This design was run with a modified .lib file in place of the original IHP SG13G2 PDK's. Gate delays, capacitances and power were changed (see the excerpt below), so these are not the results of the original IHP SG13G2. The PDK's .lef, .gds and wire RC files are unchanged.

<file path="src/rtl/usb_dev_rw.sv">
// usb_dev_rw: device-side read/write transaction FSM.
// Optional macro TIMEOUT_EN adds an idle timeout in RX_DATA and WAIT_HS.
module usb_dev_rw #(
  parameter logic [6:0] DEV_ADDR = 7'b1010000,
  parameter int MAX_RETRY = 3,
  parameter int TIMEOUT_CYCLES = 255
) (
  input  logic        clk,
  input  logic        rst_b,
  input  logic        token_valid,
  input  logic [18:0] token_in,
  input  logic        data_valid,
  input  logic [71:0] data_in,
  input  logic        hs_in_valid,
  input  logic [7:0]  hs_in_pid,
  input  logic        data_out_ready,
  output logic        hs_valid,
  output logic [7:0]  hs_pid,
  output logic        data_out_valid,
  output logic [71:0] data_pkt_out,
  output logic [15:0] mem_addr,
  output logic [63:0] mem_wdata,
  output logic        mem_we,
  output logic        mem_re,
  input  logic [63:0] mem_rdata,
  output logic        xact_err
);

  localparam logic [7:0] PID_OUT   = 8'b11100001;
  localparam logic [7:0] PID_IN    = 8'b01101001;
  localparam logic [7:0] PID_DATA0 = 8'b11000011;
  localparam logic [7:0] PID_ACK   = 8'b11010010;
  localparam logic [7:0] PID_NAK   = 8'b01011010;
  localparam logic [3:0] ENDP4     = 4'b0010;
  localparam logic [3:0] ENDP8     = 4'b0001;
  localparam logic [7:0] RMAX      = 8'(MAX_RETRY);

  localparam logic [2:0] S_IDLE    = 3'd0;
  localparam logic [2:0] S_RX_DATA = 3'd1;
  localparam logic [2:0] S_MEM_RD  = 3'd2;
  localparam logic [2:0] S_LOAD    = 3'd3;
  localparam logic [2:0] S_TX_DATA = 3'd4;
  localparam logic [2:0] S_WAIT_HS = 3'd5;

  function automatic logic [63:0] rev64(input logic [63:0] x);
    for (int i = 0; i < 64; i++) rev64[i] = x[63-i];
  endfunction

  logic [2:0]  state;
  logic        page_valid;
  logic [15:0] page;
  logic [7:0]  retry;

  logic [63:0] rev_pl;
  logic [63:0] rev_rd;
  logic        tok_hit;
  logic        out_tok;
  logic        in_tok;

  assign rev_pl  = rev64(data_in[63:0]);
  assign rev_rd  = rev64(mem_rdata);
  assign tok_hit = token_valid &&
                   (token_in[10:4] == DEV_ADDR);
  assign out_tok = tok_hit &&
                   (token_in[18:11] == PID_OUT) &&
                   (token_in[3:0] == ENDP4);
  assign in_tok  = tok_hit &&
                   (token_in[18:11] == PID_IN) &&
                   (token_in[3:0] == ENDP8);

`ifdef TIMEOUT_EN
  logic [15:0] tmo_cnt;
  logic        tmo_strobe;
  logic        tmo_fire;
  logic        tmo_run;

  assign tmo_strobe = token_valid | data_valid |
                      hs_in_valid;
  assign tmo_run    = (state == S_RX_DATA) ||
                      (state == S_WAIT_HS);
  assign tmo_fire   = tmo_run && !tmo_strobe &&
    (tmo_cnt == 16'(TIMEOUT_CYCLES - 1));

  always_ff @(posedge clk) begin
    if (!rst_b) tmo_cnt <= '0;
    else if (tmo_run && !tmo_strobe)
      tmo_cnt <= tmo_cnt + 16'd1;
    else tmo_cnt <= '0;
  end
`endif

  always_ff @(posedge clk) begin
    if (!rst_b) begin
      state          <= S_IDLE;
      page_valid     <= 1'b0;
      page           <= '0;
      retry          <= '0;
      hs_valid       <= 1'b0;
      hs_pid         <= '0;
      data_out_valid <= 1'b0;
      data_pkt_out   <= '0;
      mem_addr       <= '0;
      mem_wdata      <= '0;
      mem_we         <= 1'b0;
      mem_re         <= 1'b0;
      xact_err       <= 1'b0;
    end else begin
      hs_valid <= 1'b0;
      mem_we   <= 1'b0;
      mem_re   <= 1'b0;
      xact_err <= 1'b0;
      case (state)
        S_IDLE: begin
          if (out_tok) begin
            state <= S_RX_DATA;
          end else if (in_tok) begin
            if (page_valid) begin
              mem_re   <= 1'b1;
              mem_addr <= page;
              state    <= S_MEM_RD;
            end else begin
              hs_valid <= 1'b1;
              hs_pid   <= PID_NAK;
            end
          end
        end
        S_RX_DATA: begin
          if (data_valid) begin
            hs_valid <= 1'b1;
            state    <= S_IDLE;
            if (data_in[71:64] == PID_DATA0) begin
              hs_pid <= PID_ACK;
              if (!page_valid) begin
                page       <= rev_pl[15:0];
                page_valid <= 1'b1;
              end else begin
                mem_we     <= 1'b1;
                mem_addr   <= page;
                mem_wdata  <= rev_pl;
                page_valid <= 1'b0;
              end
            end else begin
              hs_pid <= PID_NAK;
            end
          end
`ifdef TIMEOUT_EN
          else if (tmo_fire) begin
            xact_err <= 1'b1;
            state    <= S_IDLE;
          end
`endif
        end
        S_MEM_RD: state <= S_LOAD;
        S_LOAD: begin
          data_pkt_out   <= {PID_DATA0, rev_rd};
          retry          <= '0;
          data_out_valid <= 1'b1;
          state          <= S_TX_DATA;
        end
        S_TX_DATA: begin
          if (data_out_ready) begin
            data_out_valid <= 1'b0;
            state          <= S_WAIT_HS;
          end
        end
        S_WAIT_HS: begin
          if (hs_in_valid && hs_in_pid == PID_ACK) begin
            page_valid <= 1'b0;
            state      <= S_IDLE;
          end else if (hs_in_valid &&
                       hs_in_pid == PID_NAK) begin
            if (retry < RMAX) begin
              retry          <= retry + 8'd1;
              data_out_valid <= 1'b1;
              state          <= S_TX_DATA;
            end else begin
              xact_err   <= 1'b1;
              page_valid <= 1'b0;
              state      <= S_IDLE;
            end
          end
`ifdef TIMEOUT_EN
          else if (tmo_fire) begin
            xact_err   <= 1'b1;
            page_valid <= 1'b0;
            state      <= S_IDLE;
          end
`endif
        end
        default: state <= S_IDLE;
      endcase
    end
  end

endmodule

</file>
<file path="config.mk">
export PLATFORM = ihp-sg13g2
export DESIGN_NAME = usb_dev_rw
export DESIGN_NICKNAME = d
export VERILOG_FILES = /design/src/rtl/usb_dev_rw.sv
export SDC_FILE = /design/constraint.sdc
export NUM_CORES = 1
export LEC_CHECK = 0
export ABC_AREA = 1
export BUFFER_PORTS_ARGS = -buffer_cell sg13g2_buf_2
export CAP_MARGIN = 20
export CORE_UTILIZATION = 50
export DETAILED_ROUTE_END_ITERATION = 8
export LIB_FILES = /design/modified/sg13g2_stdcell_typ_1p20V_25C.lib
export PLACE_DENSITY = 0.78
export SYNTH_ARGS = -nofsm -noshare
export SYNTH_HDL_FRONTEND = slang
export SYNTH_SLANG_ARGS = --single-unit
</file>
<file path="constraint.sdc">
create_clock -name clk -period 3 [get_ports clk]
set_input_delay 0.45 -clock clk [delete_from_list [all_inputs] [get_ports clk]]
set_output_delay 0.45 -clock clk [all_outputs]
set_load 0.05 [all_outputs]
</file>
<file path="ihp-sg13g2_excerpts/config.mk">
# Excerpt of ihp-sg13g2/config.mk
# The design's config.mk overrides what is set with ?=.
export DONT_USE_CELLS += \
sg13g2_lgcp_1 \
sg13g2_sighold \
sg13g2_slgcp_1 \
sg13g2_dfrbp_2
export IO_PLACER_V ?= Metal2
export IO_PLACER_H ?= Metal3
export MIN_ROUTING_LAYER    ?= Metal2
export MAX_ROUTING_LAYER    ?= Metal5
</file>
<file path="ihp-sg13g2_excerpts/tech.lef">
# Excerpt of ihp-sg13g2/lef/sg13g2_tech.lef
LAYER Metal1
  TYPE ROUTING ;
  DIRECTION HORIZONTAL ;
  PITCH 0.42 ;
  WIDTH 0.16 ;
END Metal1
LAYER Metal2
  TYPE ROUTING ;
  DIRECTION VERTICAL ;
  PITCH 0.48 ;
  WIDTH 0.20 ;
END Metal2
LAYER Metal3
  TYPE ROUTING ;
  DIRECTION HORIZONTAL ;
  PITCH 0.42 ;
  WIDTH 0.20 ;
END Metal3
LAYER Metal4
  TYPE ROUTING ;
  DIRECTION VERTICAL ;
  PITCH 0.48 ;
  WIDTH 0.20 ;
END Metal4
LAYER Metal5
  TYPE ROUTING ;
  DIRECTION HORIZONTAL ;
  PITCH 0.42 ;
  WIDTH 0.20 ;
END Metal5
# Excerpt of ihp-sg13g2/lef/sg13g2_stdcell.lef
SITE CoreSite
  CLASS CORE ;
  SIZE 0.48 BY 3.78 ;
END CoreSite
</file>
<file path="ihp-sg13g2_excerpts/setRC.tcl">
# Excerpt of ihp-sg13g2/setRC.tcl
# Resistance in kohm and capacitance in pF, per um of wire. Final timing uses extracted values instead.
set_layer_rc -layer Metal2 -resistance 2.53519E-03 -capacitance 1.69121E-04
set_layer_rc -layer Metal3 -resistance 1.54329E-03 -capacitance 1.82832E-04
set_layer_rc -layer Metal4 -resistance 6.31424E-04 -capacitance 1.66454E-04
set_layer_rc -layer Metal5 -resistance 6.84051E-04 -capacitance 8.57431E-05
set_wire_rc -signal -resistance 2.07259E-03 -capacitance 1.73072E-04
set_wire_rc -clock -resistance 2.48603E-03 -capacitance 1.44812E-04
</file>
<file path="ihp-sg13g2_excerpts/modified/cells.lib">
/* modified .lib: these are not the original PDK's values */
/* An excerpt, not the whole library; the values are the modified ones that the flow read. Cells:
   for some kinds of gate, the type with the most total area after synthesis of run 1. Some cells of
   the worst setup path after layout of run 1 are included. Delay tables are given for some arcs of
   that path, cut to the rows and columns near its slews and loads. Further tables are examples,
   with their first few index points only. Other cells, attributes and tables are omitted. */
/* /design/modified/sg13g2_stdcell_typ_1p20V_25C.lib (modified) */
library (sg13g2_stdcell_typ_1p20V_25C) {
  delay_model : table_lookup;
  capacitive_load_unit (1,pf);
  leakage_power_unit : "1pW";
  time_unit : "1ns";
  voltage_unit : "1V";
  input_threshold_pct_fall : 50;
  input_threshold_pct_rise : 50;
  nom_voltage : 1.2;
  output_threshold_pct_fall : 50;
  output_threshold_pct_rise : 50;
  slew_lower_threshold_pct_fall : 20;
  slew_lower_threshold_pct_rise : 20;
  slew_upper_threshold_pct_fall : 80;
  slew_upper_threshold_pct_rise : 80;
  power_lut_template (POWER_7x7ds1) {
    variable_1 : input_transition_time;
    variable_2 : total_output_net_capacitance;
  }
  lu_table_template (TIMING_DELAY_7x7ds1) {
    variable_1 : input_net_transition;
    variable_2 : total_output_net_capacitance;
  }
  power_lut_template (passive_POWER_7x1ds1) {
    variable_1 : input_transition_time;
  }
  cell (sg13g2_a21oi_1) {
    area : 9.072;
    cell_leakage_power : 73.2653;
    pin (Y) {
      direction : "output";
      function : "!((A1*A2)+B1)";
      max_capacitance : 0.3;
      timing () {
        related_pin : "A1";
        timing_sense : negative_unate;
        timing_type : combinational;
        cell_rise (TIMING_DELAY_7x7ds1) {
          index_1 ("0.0186, 0.0966");
          index_2 ("0.001, 0.0234, 0.039");
          values ( \
            "0.0408119, 0.155472, 0.2338", \
            "0.0632036, 0.183711, 0.262409" \
          );
        }
      }
      internal_power () {
        related_pin : "B1";
        rise_power (POWER_7x7ds1) {
          index_1 ("0.0186, 0.0966");
          index_2 ("0.001, 0.0234");
          values ( \
            "0.0025355, 0.00304138", \
            "0.00246829, 0.00276001" \
          );
        }
      }
    }
    pin (A1) {
      direction : "input";
      capacitance : 0.00286322;
    }
    pin (A2) {
      direction : "input";
      capacitance : 0.00289702;
    }
    pin (B1) {
      direction : "input";
      capacitance : 0.00273438;
    }
  }
  cell (sg13g2_and3_1) {
    area : 12.7008;
    cell_leakage_power : 159.862;
    pin (X) {
      direction : "output";
      function : "(A*B*C)";
      max_capacitance : 0.3;
      timing () {
        related_pin : "A";
        timing_sense : positive_unate;
        timing_type : combinational;
        cell_rise (TIMING_DELAY_7x7ds1) {
          index_1 ("0.0186, 0.0966");
          index_2 ("0.001, 0.0234");
          values ( \
            "0.121366, 0.223436", \
            "0.164295, 0.267054" \
          );
        }
      }
    }
    pin (A) {
      direction : "input";
      capacitance : 0.00207929;
    }
    pin (B) {
      direction : "input";
      capacitance : 0.00206182;
    }
    pin (C) {
      direction : "input";
      capacitance : 0.00206843;
    }
  }
  cell (sg13g2_buf_1) {
    area : 7.2576;
    pin (X) {
      direction : "output";
      function : "A";
      max_capacitance : 0.3;
      timing () {
        related_pin : "A";
        timing_sense : positive_unate;
        timing_type : combinational;
        cell_fall (TIMING_DELAY_7x7ds1) {
          index_1 ("0.0966, 0.174");
          index_2 ("0.0234, 0.039, 0.0648");
          values ( \
            "0.163456, 0.203648, 0.269704", \
            "0.187984, 0.2283, 0.294532" \
          );
        }
      }
    }
    pin (A) {
      direction : "input";
      capacitance : 0.00176544;
    }
  }
  cell (sg13g2_buf_16) {
    area : 45.36;
    cell_leakage_power : 1551.64;
    pin (X) {
      direction : "output";
      function : "A";
      max_capacitance : 4.8;
    }
    pin (A) {
      direction : "input";
      capacitance : 0.0132989;
    }
  }
  cell (sg13g2_dfrbpq_1) {
    area : 48.9888;
    cell_leakage_power : 393.097;
    pin (Q) {
      direction : "output";
      function : "IQ";
      max_capacitance : 0.3;
      timing () {
        related_pin : "CLK";
        timing_sense : non_unate;
        timing_type : rising_edge;
        cell_rise (TIMING_DELAY_7x7ds1) {
          index_1 ("0.0186, 0.0966, 0.174");
          index_2 ("0.0234, 0.039");
          values ( \
            "0.248143, 0.296657", \
            "0.290866, 0.33951", \
            "0.31948, 0.368112" \
          );
        }
      }
    }
    pin (CLK) {
      direction : "input";
      capacitance : 0.00210496;
      internal_power () {
        rise_power (passive_POWER_7x1ds1) {
          index_1 ("0.0186, 0.0966");
          values ( \
            "0.0082851, 0.00799537" \
          );
        }
      }
    }
    pin (D) {
      direction : "input";
      capacitance : 0.00107891;
    }
    pin (RESET_B) {
      direction : "input";
      capacitance : 0.00386586;
    }
    ff (IQ,IQN) {
      clear : "RESET_B'";
      clocked_on : "CLK";
      next_state : "D";
    }
  }
  cell (sg13g2_inv_1) {
    area : 5.4432;
    cell_leakage_power : 55.4428;
    pin (Y) {
      direction : "output";
      function : "!(A)";
      max_capacitance : 0.3;
    }
    pin (A) {
      direction : "input";
      capacitance : 0.00194987;
    }
  }
  cell (sg13g2_inv_2) {
    area : 7.2576;
    pin (Y) {
      direction : "output";
      function : "!(A)";
      max_capacitance : 0.6;
      timing () {
        related_pin : "A";
        timing_sense : negative_unate;
        timing_type : combinational;
        cell_fall (TIMING_DELAY_7x7ds1) {
          index_1 ("0.0966, 0.174");
          index_2 ("0.001, 0.0468, 0.078");
          values ( \
            "0.024637, 0.0844193, 0.111629", \
            "0.0309328, 0.108857, 0.140841" \
          );
        }
      }
    }
    pin (A) {
      direction : "input";
      capacitance : 0.00385892;
    }
  }
  cell (sg13g2_nand2_1) {
    area : 7.2576;
    cell_leakage_power : 58.4968;
    pin (Y) {
      direction : "output";
      function : "!(A*B)";
      max_capacitance : 0.3;
    }
    pin (A) {
      direction : "input";
      capacitance : 0.00216445;
    }
    pin (B) {
      direction : "input";
      capacitance : 0.00223359;
    }
  }
  cell (sg13g2_nand2_2) {
    area : 10.8864;
    pin (Y) {
      direction : "output";
      function : "!(A*B)";
      max_capacitance : 0.6;
      timing () {
        related_pin : "A";
        timing_sense : negative_unate;
        timing_type : combinational;
        cell_fall (TIMING_DELAY_7x7ds1) {
          index_1 ("0.0186, 0.0966, 0.174, 0.3294");
          index_2 ("0.001, 0.0468");
          values ( \
            "0.0260935, 0.120778", \
            "0.0457443, 0.159692", \
            "0.0568318, 0.193492", \
            "0.0717554, 0.246672" \
          );
        }
      }
      timing () {
        related_pin : "B";
        timing_sense : negative_unate;
        timing_type : combinational;
        cell_fall (TIMING_DELAY_7x7ds1) {
          index_1 ("0.0186, 0.0966, 0.174");
          index_2 ("0.001, 0.0468");
          values ( \
            "0.0315274, 0.125194", \
            "0.0539142, 0.159944", \
            "0.0664827, 0.189601" \
          );
        }
      }
    }
    pin (A) {
      direction : "input";
      capacitance : 0.00419372;
    }
    pin (B) {
      direction : "input";
      capacitance : 0.00428485;
    }
  }
  cell (sg13g2_nor3_2) {
    area : 16.3296;
    cell_leakage_power : 141.14;
    pin (Y) {
      direction : "output";
      function : "!(A+B+C)";
      max_capacitance : 0.6;
      timing () {
        related_pin : "B";
        timing_sense : negative_unate;
        timing_type : combinational;
        cell_rise (TIMING_DELAY_7x7ds1) {
          index_1 ("0.0186, 0.0966, 0.174");
          index_2 ("0.001, 0.0468, 0.078");
          values ( \
            "0.0595217, 0.247843, 0.374113", \
            "0.0821041, 0.274609, 0.401378", \
            "0.0955006, 0.298701, 0.425712" \
          );
        }
        cell_fall (TIMING_DELAY_7x7ds1) {
          index_1 ("0.0186, 0.0966, 0.174");
          index_2 ("0.001, 0.0468");
          values ( \
            "0.0239165, 0.0727148", \
            "0.0487715, 0.115836", \
            "0.0626489, 0.14876" \
          );
        }
      }
      internal_power () {
        related_pin : "C";
        rise_power (POWER_7x7ds1) {
          index_1 ("0.0186, 0.0966");
          index_2 ("0.001, 0.0468, 0.078");
          values ( \
            "0.0070067, 0.00794508, 0.00791779", \
            "0.00679253, 0.00740156, 0.00745482" \
          );
        }
      }
    }
    pin (A) {
      direction : "input";
      capacitance : 0.0055293;
    }
    pin (B) {
      direction : "input";
      capacitance : 0.00552173;
    }
    pin (C) {
      direction : "input";
      capacitance : 0.00534898;
    }
  }
  cell (sg13g2_o21ai_1) {
    area : 9.072;
    cell_leakage_power : 139.304;
    pin (Y) {
      direction : "output";
      function : "!((A1+A2)*B1)";
      max_capacitance : 0.3;
      timing () {
        related_pin : "A1";
        timing_sense : negative_unate;
        timing_type : combinational;
        cell_rise (TIMING_DELAY_7x7ds1) {
          index_1 ("0.0186, 0.0966, 0.174");
          index_2 ("0.001, 0.0234, 0.039");
          values ( \
            "0.0775361, 0.259407, 0.383941", \
            "0.110604, 0.296997, 0.42186", \
            "0.132105, 0.329167, 0.454487" \
          );
        }
      }
    }
    pin (A1) {
      direction : "input";
      capacitance : 0.00300068;
    }
    pin (A2) {
      direction : "input";
      capacitance : 0.00297313;
    }
    pin (B1) {
      direction : "input";
      capacitance : 0.00285657;
    }
  }
  cell (sg13g2_or2_1) {
    area : 9.072;
    cell_leakage_power : 93.0649;
    pin (X) {
      direction : "output";
      function : "(A+B)";
      max_capacitance : 0.3;
      timing () {
        related_pin : "A";
        timing_sense : positive_unate;
        timing_type : combinational;
        cell_rise (TIMING_DELAY_7x7ds1) {
          index_1 ("0.0186, 0.0966, 0.174");
          index_2 ("0.001, 0.0234");
          values ( \
            "0.0434024, 0.0942026", \
            "0.0720184, 0.123222", \
            "0.0904727, 0.142345" \
          );
        }
      }
    }
    pin (A) {
      direction : "input";
      capacitance : 0.001975;
    }
    pin (B) {
      direction : "input";
      capacitance : 0.0018377;
    }
  }
  cell (sg13g2_tiehi) {
    area : 7.2576;
    cell_leakage_power : 71.4213;
    pin (L_HI) {
      direction : "output";
      function : "1";
    }
  }
}
</file>
# results with the modified .lib
# Use of the excerpt's cells after synthesis of run 1
[synth_cell_usage]
columns = ["cell", "count", "total_area_um2"]
rows = [
  ["dfrbpq_1", 181, 8867.0],
  ["nor3_2", 61, 996.1],
  ["a21oi_1", 84, 762.0],
  ["buf_16", 14, 635.0],
  ["o21ai_1", 65, 589.7],
  ["inv_1", 98, 533.4],
  ["nand2_1", 42, 304.8],
  ["buf_1", 32, 232.2],
  ["nand2_2", 16, 174.2],
  ["inv_2", 2, 14.5],
  ["and3_1", 1, 12.7],
  ["or2_1", 1, 9.1],
  ["tiehi", 1, 7.3],
  ["types not in the excerpt (15)", 294, 2863.1],
  ["total", 892, 16001.2],
]

# Worst setup path after layout of run 1, arc by arc
# Loads are pin plus wire capacitance. Wire resistance can move a delay away from a plain table lookup.
[layout_path_start]
path_kind = "register to register"
launch_clk_at_ns = 0.3861
[layout_path_arcs]
columns = ["cell", "pins", "edges", "wire_delay_in_ns", "input_transition_ns", "fanout", "load_cap_pF", "arc_delay_ns", "out_arrival_ns"]
rows = [
  ["dfrbpq_1", "CLK -> Q", "rise -> rise", 0.0000, 0.0301, 6, 0.0254, 0.2604, 0.6465],
  ["nand2_2", "B -> Y", "rise -> fall", 0.0003, 0.1219, 3, 0.0138, 0.0892, 0.7360],
  ["nor2_2", "B -> Y", "fall -> rise", 0.0000, 0.0572, 5, 0.0246, 0.1100, 0.8460],
  ["inv_2", "A -> Y", "rise -> fall", 0.0002, 0.1086, 2, 0.0103, 0.0383, 0.8845],
  ["nor3_2", "B -> Y", "fall -> rise", 0.0001, 0.0257, 3, 0.0131, 0.1115, 0.9961],
  ["nand2_2", "A -> Y", "rise -> fall", 0.0001, 0.1150, 8, 0.0454, 0.1626, 1.1589],
  ["buf_1", "A -> X", "fall -> fall", 0.0018, 0.1502, 8, 0.0456, 0.2373, 1.3980],
  ["buf_1", "A -> X", "fall -> fall", 0.0006, 0.1682, 6, 0.0376, 0.2226, 1.6212],
  ["buf_1", "A -> X", "fall -> fall", 0.0005, 0.1410, 7, 0.0459, 0.2351, 1.8568],
  ["nor2_2", "B -> Y", "fall -> rise", 0.0005, 0.1692, 1, 0.0064, 0.0782, 1.9356],
  ["nor3_2", "B -> Y", "rise -> fall", 0.0000, 0.0624, 1, 0.0043, 0.0422, 1.9778],
]
[layout_capture]
arrival_ns = 1.9778
required_ns = 3.2488
slack_ns = 1.2710

# results with the modified .lib
==> flow_summary.json, run 1 <==
{
  "layout-drive-gt1-share_pct": 38.1,
  "max-vdd-ir-drop_v": 0.00346,
  "postPlaceCellArea_um2": 19700,
  "critPathCaptureType": "flip-flop",
  "netlist_area_um2": 16000,
  "start_util_pct": 51.5,
  "synth-seq-cells": 181,
  "total_power_mw": 4.90,
  "routabilityCongestion": 0.579,
  "synthFlopType": "dfrbpq_1",
  "nets": 1635,
  "routed-via-count": 7231,
  "setup_ws_ns": 1.27,
  "synth.avg_cell_area_um2": 17.9,
  "postLayoutCoreUtil_pct": 68.5,
  "grt_overflow": 0,
  "worst_slew_pin_slew_ns": 0.280,
  "first_pass_iters": 4,
  "netlist_instances": 892,
  "die_w_um": 214,
  "antenna_found_initial": 0,
  "cts_buffers": 49,
  "avgRoutedWirePerCell_um": 23.9,
  "startpoint": "state[0]$_SDFFE_PN0P_",
  "fillers": 1527,
  "worstPathCellList": "nand2_2 > nor2_2 > inv_2 > nor3_2 > nand2_2 > buf_1 > buf_1 > buf_1 > nor2_2 > nor3_2",
  "die_area_um2": 45700,
  "final_cell_mix": "buf_2, dfrbpq_1, tiehi",
  "crit_fanout": 8,
  "diodes": 0,
  "r2r_slack_ns": 1.27,
  "dp_hpwl_mm": 29.0,
  "pre_cts_slack_ns": 0.988,
  "grt_pass1_wl_mm": 52.9,
  "final_common_cell": "buf_2",
  "htree_levels": 5,
  "drt_iter0_drc": 274,
  "dr_wl_metal4_um": 295,
  "yosys_warnings": 1,
  "postRouteAntennaNets": 0,
  "p_leak_nw": 832,
  "cts_root_buf": "buf_8",
  "start_kind": "flip-flop",
  "fin_area_um2": 21300,
  "viasPerCell": 4.90,
  "period_minus_slack_ns": 1.73,
  "grt_max_degree": 17,
  "num_rows": 46,
  "fmax_ghz": 0.578,
  "cap_violations": 0,
  "drv_fanout": 1,
  "arrival_ns": 1.98,
  "slowest_stage": "dfrbpq_1",
  "timing.rr.end": "mem_wdata[18]$_SDFFE_PN0P_",
  "hold_viol_final": 0,
  "fin_skew_ns": 0.00643,
  "drt_wl_total_mm": 35.3,
  "hp-class": "in -> reg",
  "ys_seq_area_share_pct": 55.4,
  "critPathRequiredTime_ns": 3.25,
  "clockBufferDepth": 3,
  "setup_viol": 0,
  "cts_sinks": 181,
  "cp-endpoint": "mem_wdata[18]$_SDFFE_PN0P_",
  "r2r_cells": 10,
  "rsz0062_at_grt": "no",
  "clk_pin_slew_ns": 0.03,
  "core_um2": 31000,
  "grt_pass1_vias": 7785,
  "area_growth_pct": 33.0,
  "wl_metal3_mm": 17.4,
  "final.setup.tns_ns": 0,
  "power_density_nw_per_um2": 230,
  "ys_types": 28,
  "crit-reg2reg-launch": "state[0]$_SDFFE_PN0P_",
  "cts-hold-fix-buffers": 0,
  "die_h_um": 214,
  "n_tap_cell": 0,
  "post-cts-setup-buffers": 0,
  "wl_metal2_mm": 17.6,
  "cts_resized": 0,
  "io_buffers": 326,
  "violations": "fanout limit",
  "path_depth": 10,
  "period_share_pct": 57.6,
  "critPathTopFamily": "buffers and inverters",
  "drc": 0,
  "crit_buf_inv": 4,
  "outcome": "finished with violations",
  "critical-path-max-stage-delay_ns": 0.26,
  "crit_type": "reg -> reg",
  "track_usage_pct": 9.98,
  "clock_latency_ns": 0.39,
  "io_pins": 334,
  "cts_tree": "done",
  "routed.top_layer": "Metal4",
  "cpMostUsedCell": "buf_1",
  "slew_headroom_pct": 88.9,
  "timing.final.max_slew_violations": 0
}
cell families after synthesis:
group | after synthesis | share of synthesized area (%)
compound gates | 160 | 9.45
buf+inv | 173 | 11.3
flops | 181 | 55.4
other cells | 2 | 0.0907
simple gates | 376 | 23.8
state kept, by name (all words and copies together), names as in the netlist:
signal	cells
data_pkt_out	65
mem_wdata	64
mem_addr	16
page	16
retry	8
hs_pid	3
state	3
data_out_valid	1
hs_valid	1
mem_re	1
mem_we	1
page_valid	1
xact_err	1
how the worst min path moves through the flow:
stage	start	to	depth (start not counted)
2_1_floorplan	retry[4]$_SDFFE_PN0P_	retry[4]$_SDFFE_PN0P_	2
3_3_place_gp	retry[7]$_SDFFE_PN0P_	retry[7]$_SDFFE_PN0P_	2
3_5_place_dp	retry[5]$_SDFFE_PN0P_	retry[5]$_SDFFE_PN0P_	2
4_1_cts	data_in[30]	mem_wdata[33]$_SDFFE_PN0P_	3
5_1_grt	data_in[24]	mem_wdata[39]$_SDFFE_PN0P_	3
6_report	data_in[24]	mem_wdata[39]$_SDFFE_PN0P_	3
cell usage after synthesis (2+ instances only):
master | number | share of area [%]
dfrbpq_1 | 181 | 55
inv_1 | 98 | 3.3
nor2_1 | 97 | 4.4
a21oi_1 | 84 | 4.8
nor2_2 | 83 | 5.6
o21ai_1 | 65 | 3.7
nor3_2 | 61 | 6.2
nand2_1 | 42 | 1.9
nor3_1 | 37 | 2.1
buf_1 | 32 | 1.5
nand3_1 | 26 | 1.5
nand2_2 | 16 | 1.1
buf_16 | 14 | 4.0
buf_2 | 12 | 0.68
a21oi_2 | 11 | 1.0
buf_8 | 7 | 1.0
buf_4 | 6 | 0.54
nand4_1 | 5 | 0.34
nand2b_1 | 4 | 0.23
inv_2 | 2 | 0.091
nand3b_1 | 2 | 0.16
final cells by class:
| class | count | area (um2) | area share [%] |
|---|---|---|---|
| multi-input cells | 536 | 5310 | 25.0 |
| inverters | 102 | 577 | 2.71 |
| flip-flops and latches | 181 | 8870 | 41.7 |
| tie cells | 188 | 1360 | 6.41 |
| clock buffers | 60 | 1600 | 7.54 |
| repair buffers | 408 | 3550 | 16.7 |
worst min-delay path: stages:
cell	delay, ns
buf_2	0.07
nor2_2	0.05
nor3_2	0.03
through the flow:
step	hold slack (ns)	cells
after floorplan	0.258	1078
after CTS	0.229	1475
after global placement	0.266	1415
after global routing	0.218	1475
after detailed placement	0.270	1415
final	0.249	1475
routing by layer:
metal | vias to the layer above | global-route usage [%]
Metal2 | 3180 | 22.8
Metal4 | 0 | 0
Metal3 | 72 | 17.5
Metal5 | - | 0
Metal1 | 3979 | -
power breakdown:
group	internal, mW	switching [mW]
Clock	1.65	0.641
Sequential	2.45	0.000000127
Combinational	0.0681	0.0965
Total	4.16	0.738
Power figures use the tool's default switching activity.
==> run 2: changes to the inputs <==
- clock period: 3 -> 1.69 ns (I/O delays scaled with it)
# results with the modified .lib
==> flow_summary.json, run 2 (synthesized netlist as in run 1, its figures left out) <==
{
  "outcome": "finished with violations",
  "violations": "fanout limit",
  "wl_metal3_mm": 17.1,
  "n_tap_cell": 0,
  "cts_root_buf": "buf_8",
  "routabilityCongestion": 0.592,
  "drt_iter0_drc": 319,
  "final_cell_mix": "buf_2, dfrbpq_1, tiehi",
  "viasPerCell": 4.83,
  "fmax_ghz": 0.673,
  "drv_fanout": 1,
  "drc": 0,
  "drt_wl_total_mm": 34.7,
  "critPathCaptureType": "flip-flop",
  "clkPwrFrac_pct": 46.6,
  "routed-via-count": 7160,
  "fillers": 1506,
  "max-vdd-ir-drop_v": 0.00765,
  "combPwrFrac_pct": 3.4,
  "crit_fanout": 8,
  "dr_wl_metal4_um": 162,
  "area_growth_pct": 33.4,
  "num_rows": 46,
  "power_density_nw_per_um2": 407,
  "core_um2": 31000,
  "die_w_um": 214,
  "cts_resized": 0,
  "arrival_ns": 1.74,
  "nets": 1643,
  "crit-reg2reg-launch": "state[0]$_SDFFE_PN0P_",
  "cts_sinks": 181,
  "startpoint": "state[0]$_SDFFE_PN0P_",
  "dp_hpwl_mm": 28.6,
  "post-cts-setup-buffers": 0,
  "largest_reg_flops": 65,
  "cts-hold-fix-buffers": 0,
  "power.internal_mw": 7.39,
  "first_pass_iters": 4,
  "final.setup.tns_ns": 0,
  "crit_type": "reg -> reg",
  "clock_latency_ns": 0.39,
  "period_share_pct": 87.9,
  "avgRoutedWirePerCell_um": 23.4,
  "pwr-share-seq_pct": 50.0,
  "timing.final.max_slew_violations": 0,
  "regArea_um2": 8870,
  "grt_overflow": 0,
  "htree_levels": 5,
  "pre_cts_slack_ns": 0.0902,
  "cts_tree": "done",
  "worst_slew_pin_slew_ns": 0.287,
  "layout-drive-gt1-share_pct": 38.1,
  "antenna_found_initial": 0,
  "grt_pass1_wl_mm": 51.6,
  "postRouteAntennaNets": 0,
  "p_leak_nw": 832,
  "hp-class": "in -> reg",
  "cap_violations": 0,
  "multiInputGateArea_um2": 5310,
  "slew_headroom_pct": 88.5,
  "diodes": 0,
  "wl_metal2_mm": 17.5,
  "grt_pass1_vias": 7725,
  "clk_pin_slew_ns": 0.03,
  "start_util_pct": 51.5,
  "min_from": "data_in[33]",
  "io_pins": 334,
  "switchingPower_mw": 1.29,
  "start_kind": "flip-flop",
  "critPathRequiredTime_ns": 1.95,
  "cts_buffers": 49,
  "die_h_um": 214,
  "clockBufferDepth": 3,
  "fin_skew_ns": 0.00462,
  "grt_max_degree": 17,
  "top_regs": "data_pkt_out: 65 flops, mem_wdata: 64 flops",
  "hold_viol_final": 0,
  "rsz0062_at_grt": "no",
  "switching_share_pct": 14.9,
  "setup_ws_ns": 0.205,
  "period_minus_slack_ns": 1.49,
  "final_common_cell": "buf_2",
  "io_buffers": 326,
  "track_usage_pct": 9.78,
  "die_area_um2": 45700,
  "regMostFlops": "data_pkt_out",
  "setup_viol": 0
}
==> run 2: layout make-up <==
| cell class | count | area share [%] |
|---|---|---|
| multi-input combinational | 536 | 24.9 |
| clock buffer | 60 | 7.51 |
| inverter | 102 | 2.70 |
| timing repair buffer | 416 | 17.0 |
| tie | 188 | 6.39 |
| sequential | 181 | 41.5 |
==> run 2: through the flow <==
step	total power, mW	hold WS, ns	cells	area, um2	utilization (%)
6_report	8.69	0.0514	1483	21300	68.7
3_3_place_gp	4.67	0.267	1423	19700	63.6
4_1_cts	8.73	0.0274	1483	21300	68.7
5_1_grt	8.94	0.0189	1483	21300	68.7
3_5_place_dp	4.67	0.270	1423	19700	63.6
2_1_floorplan	4.50	0.258	1078	17400	-
==> run 2: power groups by stage <==
| stage | logic, mW | registers (mW) | clock network (mW) |
|---|---|---|---|
| floorplan | 0.115 | 4.39 | 0 |
| global placement | 0.277 | 4.39 | 0 |
| detailed placement | 0.280 | 4.39 | 0 |
| CTS | 0.283 | 4.35 | 4.10 |
| global route | 0.325 | 4.34 | 4.28 |
| finish | 0.293 | 4.35 | 4.05 |
==> run 2: critical path: stages, from the launching register on <==
cell and delay, ns:
dfrbpq_1 0.25, nand2_2 0.09, nor2_2 0.11, inv_2 0.04, nor3_2 0.12, nand2_2 0.14, buf_1 0.20, buf_1 0.26
nor2_2 0.09, nor3_2 0.05
==> run 2: path summary, 6_finish.rpt <==
path,endpoint,slack [ns],cells after the start
setup / recovery,mem_wdata[40]$_SDFFE_PN0P_,0.20,9
hold / removal,mem_wdata[30]$_SDFFE_PN0P_,0.05,3
setup reg to reg,mem_wdata[40]$_SDFFE_PN0P_,0.20,9
hold reg to reg,retry[4]$_SDFFE_PN0P_,0.28,2
==> run 2: per-layer routing <==
layer	global-route usage (%)	share of wire (%)	up-vias
Metal1	-	-	4001
Metal2	22.4	50	3116
Metal4	0	0.47	0
Metal5	0	0	-
Metal3	17.2	49	43
==> run 3: changes to the inputs <==
- RECOVER_POWER: unset -> 25
# results with the modified .lib
==> flow_summary.json, run 3 (synthesized netlist as in run 1, its figures left out) <==
{
  "outcome": "finished with violations",
  "violations": "fanout limit",
  "clk_pin_slew_ns": 0.03,
  "period_share_pct": 86.8,
  "largest_reg_flops": 65,
  "fin_area_um2": 21200,
  "max-vdd-ir-drop_v": 0.00765,
  "clock_latency_ns": 0.39,
  "hp-class": "in -> reg",
  "fin_cells": 1483,
  "slowest_stage": "buf_1",
  "worst_slew_pin_slew_ns": 0.310,
  "core_um2": 31000,
  "io_pins": 334,
  "regArea_um2": 8870,
  "track_usage_pct": 9.78,
  "area_growth_pct": 32.5,
  "dp_hpwl_mm": 28.6,
  "worstPathCellList": "nand2_2 > nor2_2 > inv_2 > nor3_2 > nand2_2 > buf_1 > buf_1 > nor2_2 > nor3_2",
  "start_kind": "flip-flop",
  "crit-reg2reg-launch": "state[0]$_SDFFE_PN0P_",
  "timing.rr.end": "mem_wdata[40]$_SDFFE_PN0P_",
  "die_h_um": 214,
  "placed_cells": 1423,
  "critPathCaptureType": "flip-flop",
  "hold_viol_final": 0,
  "top_regs": "data_pkt_out: 65 flops, mem_wdata: 64 flops",
  "layout-drive-gt1-share_pct": 33.0,
  "die_w_um": 214,
  "power_density_nw_per_um2": 410,
  "cap_violations": 0,
  "antenna_found_initial": 0,
  "clockBufferDepth": 3,
  "arrival_ns": 1.72,
  "viasPerCell": 4.82,
  "cts_sinks": 181,
  "grt_overflow": 0,
  "drv_fanout": 1,
  "final.setup.tns_ns": 0,
  "final_common_cell": "buf_2",
  "cts_root_buf": "buf_8",
  "start_util_pct": 51.5,
  "routed-via-count": 7143,
  "avgRoutedWirePerCell_um": 23.3,
  "critPathRequiredTime_ns": 1.95,
  "first_pass_iters": 4,
  "nets": 1643,
  "crit_buf_inv": 3,
  "critical-path-max-stage-delay_ns": 0.26,
  "crit_type": "reg -> reg",
  "cts-hold-fix-buffers": 0,
  "routabilityCongestion": 0.592,
  "rsz0062_at_grt": "no",
  "min_from": "data_in[33]",
  "slew_headroom_pct": 87.6,
  "drt_iter0_drc": 322,
  "grt_pass1_vias": 7725,
  "drt_wl_total_mm": 34.5,
  "num_rows": 46,
  "fmax_ghz": 0.682,
  "diodes": 0,
  "grt_pass1_wl_mm": 51.6,
  "cts_resized": 0,
  "critPathTopFamily": "simple AND/OR/NAND/NOR gates",
  "timing.final.max_slew_violations": 0,
  "min_path_cells": 3,
  "p_leak_nw": 828,
  "drc": 0,
  "cts_tree": "done",
  "grt_max_degree": 17,
  "cts_buffers": 49,
  "io_buffers": 326,
  "fin_skew_ns": 0.00466,
  "hold_end": "mem_wdata[30]$_SDFFE_PN0P_",
  "die_area_um2": 45700,
  "r2r_cells": 9,
  "postLayoutCoreUtil_pct": 68.3,
  "n_tap_cell": 0,
  "postRouteAntennaNets": 0,
  "postPlaceCellArea_um2": 19700,
  "total_power_mw": 8.69,
  "r2r_slack_ns": 0.22,
  "setup_viol": 0,
  "post-cts-setup-buffers": 0,
  "period_minus_slack_ns": 1.47,
  "fillers": 1550,
  "final_cell_mix": "buf_2, dfrbpq_1, tiehi",
  "crit_fanout": 8,
  "regMostFlops": "data_pkt_out",
  "multiInputGateArea_um2": 5310,
  "htree_levels": 5
}
==> run 3: how the worst max path moves through the flow <==
stage | start | depth (start not counted) | to
3_5_place_dp | data_in[64] | 10 | mem_wdata[40]$_SDFFE_PN0P_
5_1_grt | state[0]$_SDFFE_PN0P_ | 9 | mem_wdata[30]$_SDFFE_PN0P_
3_3_place_gp | data_in[71] | 10 | mem_wdata[30]$_SDFFE_PN0P_
2_1_floorplan | data_in[71] | 9 | mem_wdata[0]$_SDFFE_PN0P_
4_1_cts | state[0]$_SDFFE_PN0P_ | 9 | mem_wdata[30]$_SDFFE_PN0P_
6_report | state[0]$_SDFFE_PN0P_ | 9 | mem_wdata[40]$_SDFFE_PN0P_
==> run 3: cell type report <==
class	instances	area share, %
Sequential cell	181	41.8
Clock buffer	60	7.56
Timing Repair Buffer	416	16.4
Inverter	102	2.72
Multi-Input combinational cell	536	25.0
Tie cell	188	6.43
==> run 3: routing by layer <==
metal / wire length, um / track usage, % / up-vias
Metal5: 0 / 0 / -
Metal4: 157 / 0 / 0
Metal3: 17000 / 17.2 / 40
Metal2: 17400 / 22.4 / 3104
Metal1: - / - / 3999
==> run 3: power breakdown <==
group / internal (mW) / switching [mW]
sequential: 4.35 / 0.000000249
combinational: 0.123 / 0.170
clock: 2.92 / 1.12
total: 7.39 / 1.29
==> run 3: worst min-delay path: stages <==
cell and delay [ns]:
buf_2 0.06, nor2_1 0.05, nor3_1 0.04
==> run 3: stage by stage <==
step	hold slack [ns]	worst slack, ns
2_1_floorplan	0.258	0.605
3_3_place_gp	0.267	0.132
3_5_place_dp	0.270	0.0902
4_1_cts	0.0274	0.203
5_1_grt	0.0189	0.0907
6_report	0.0506	0.223
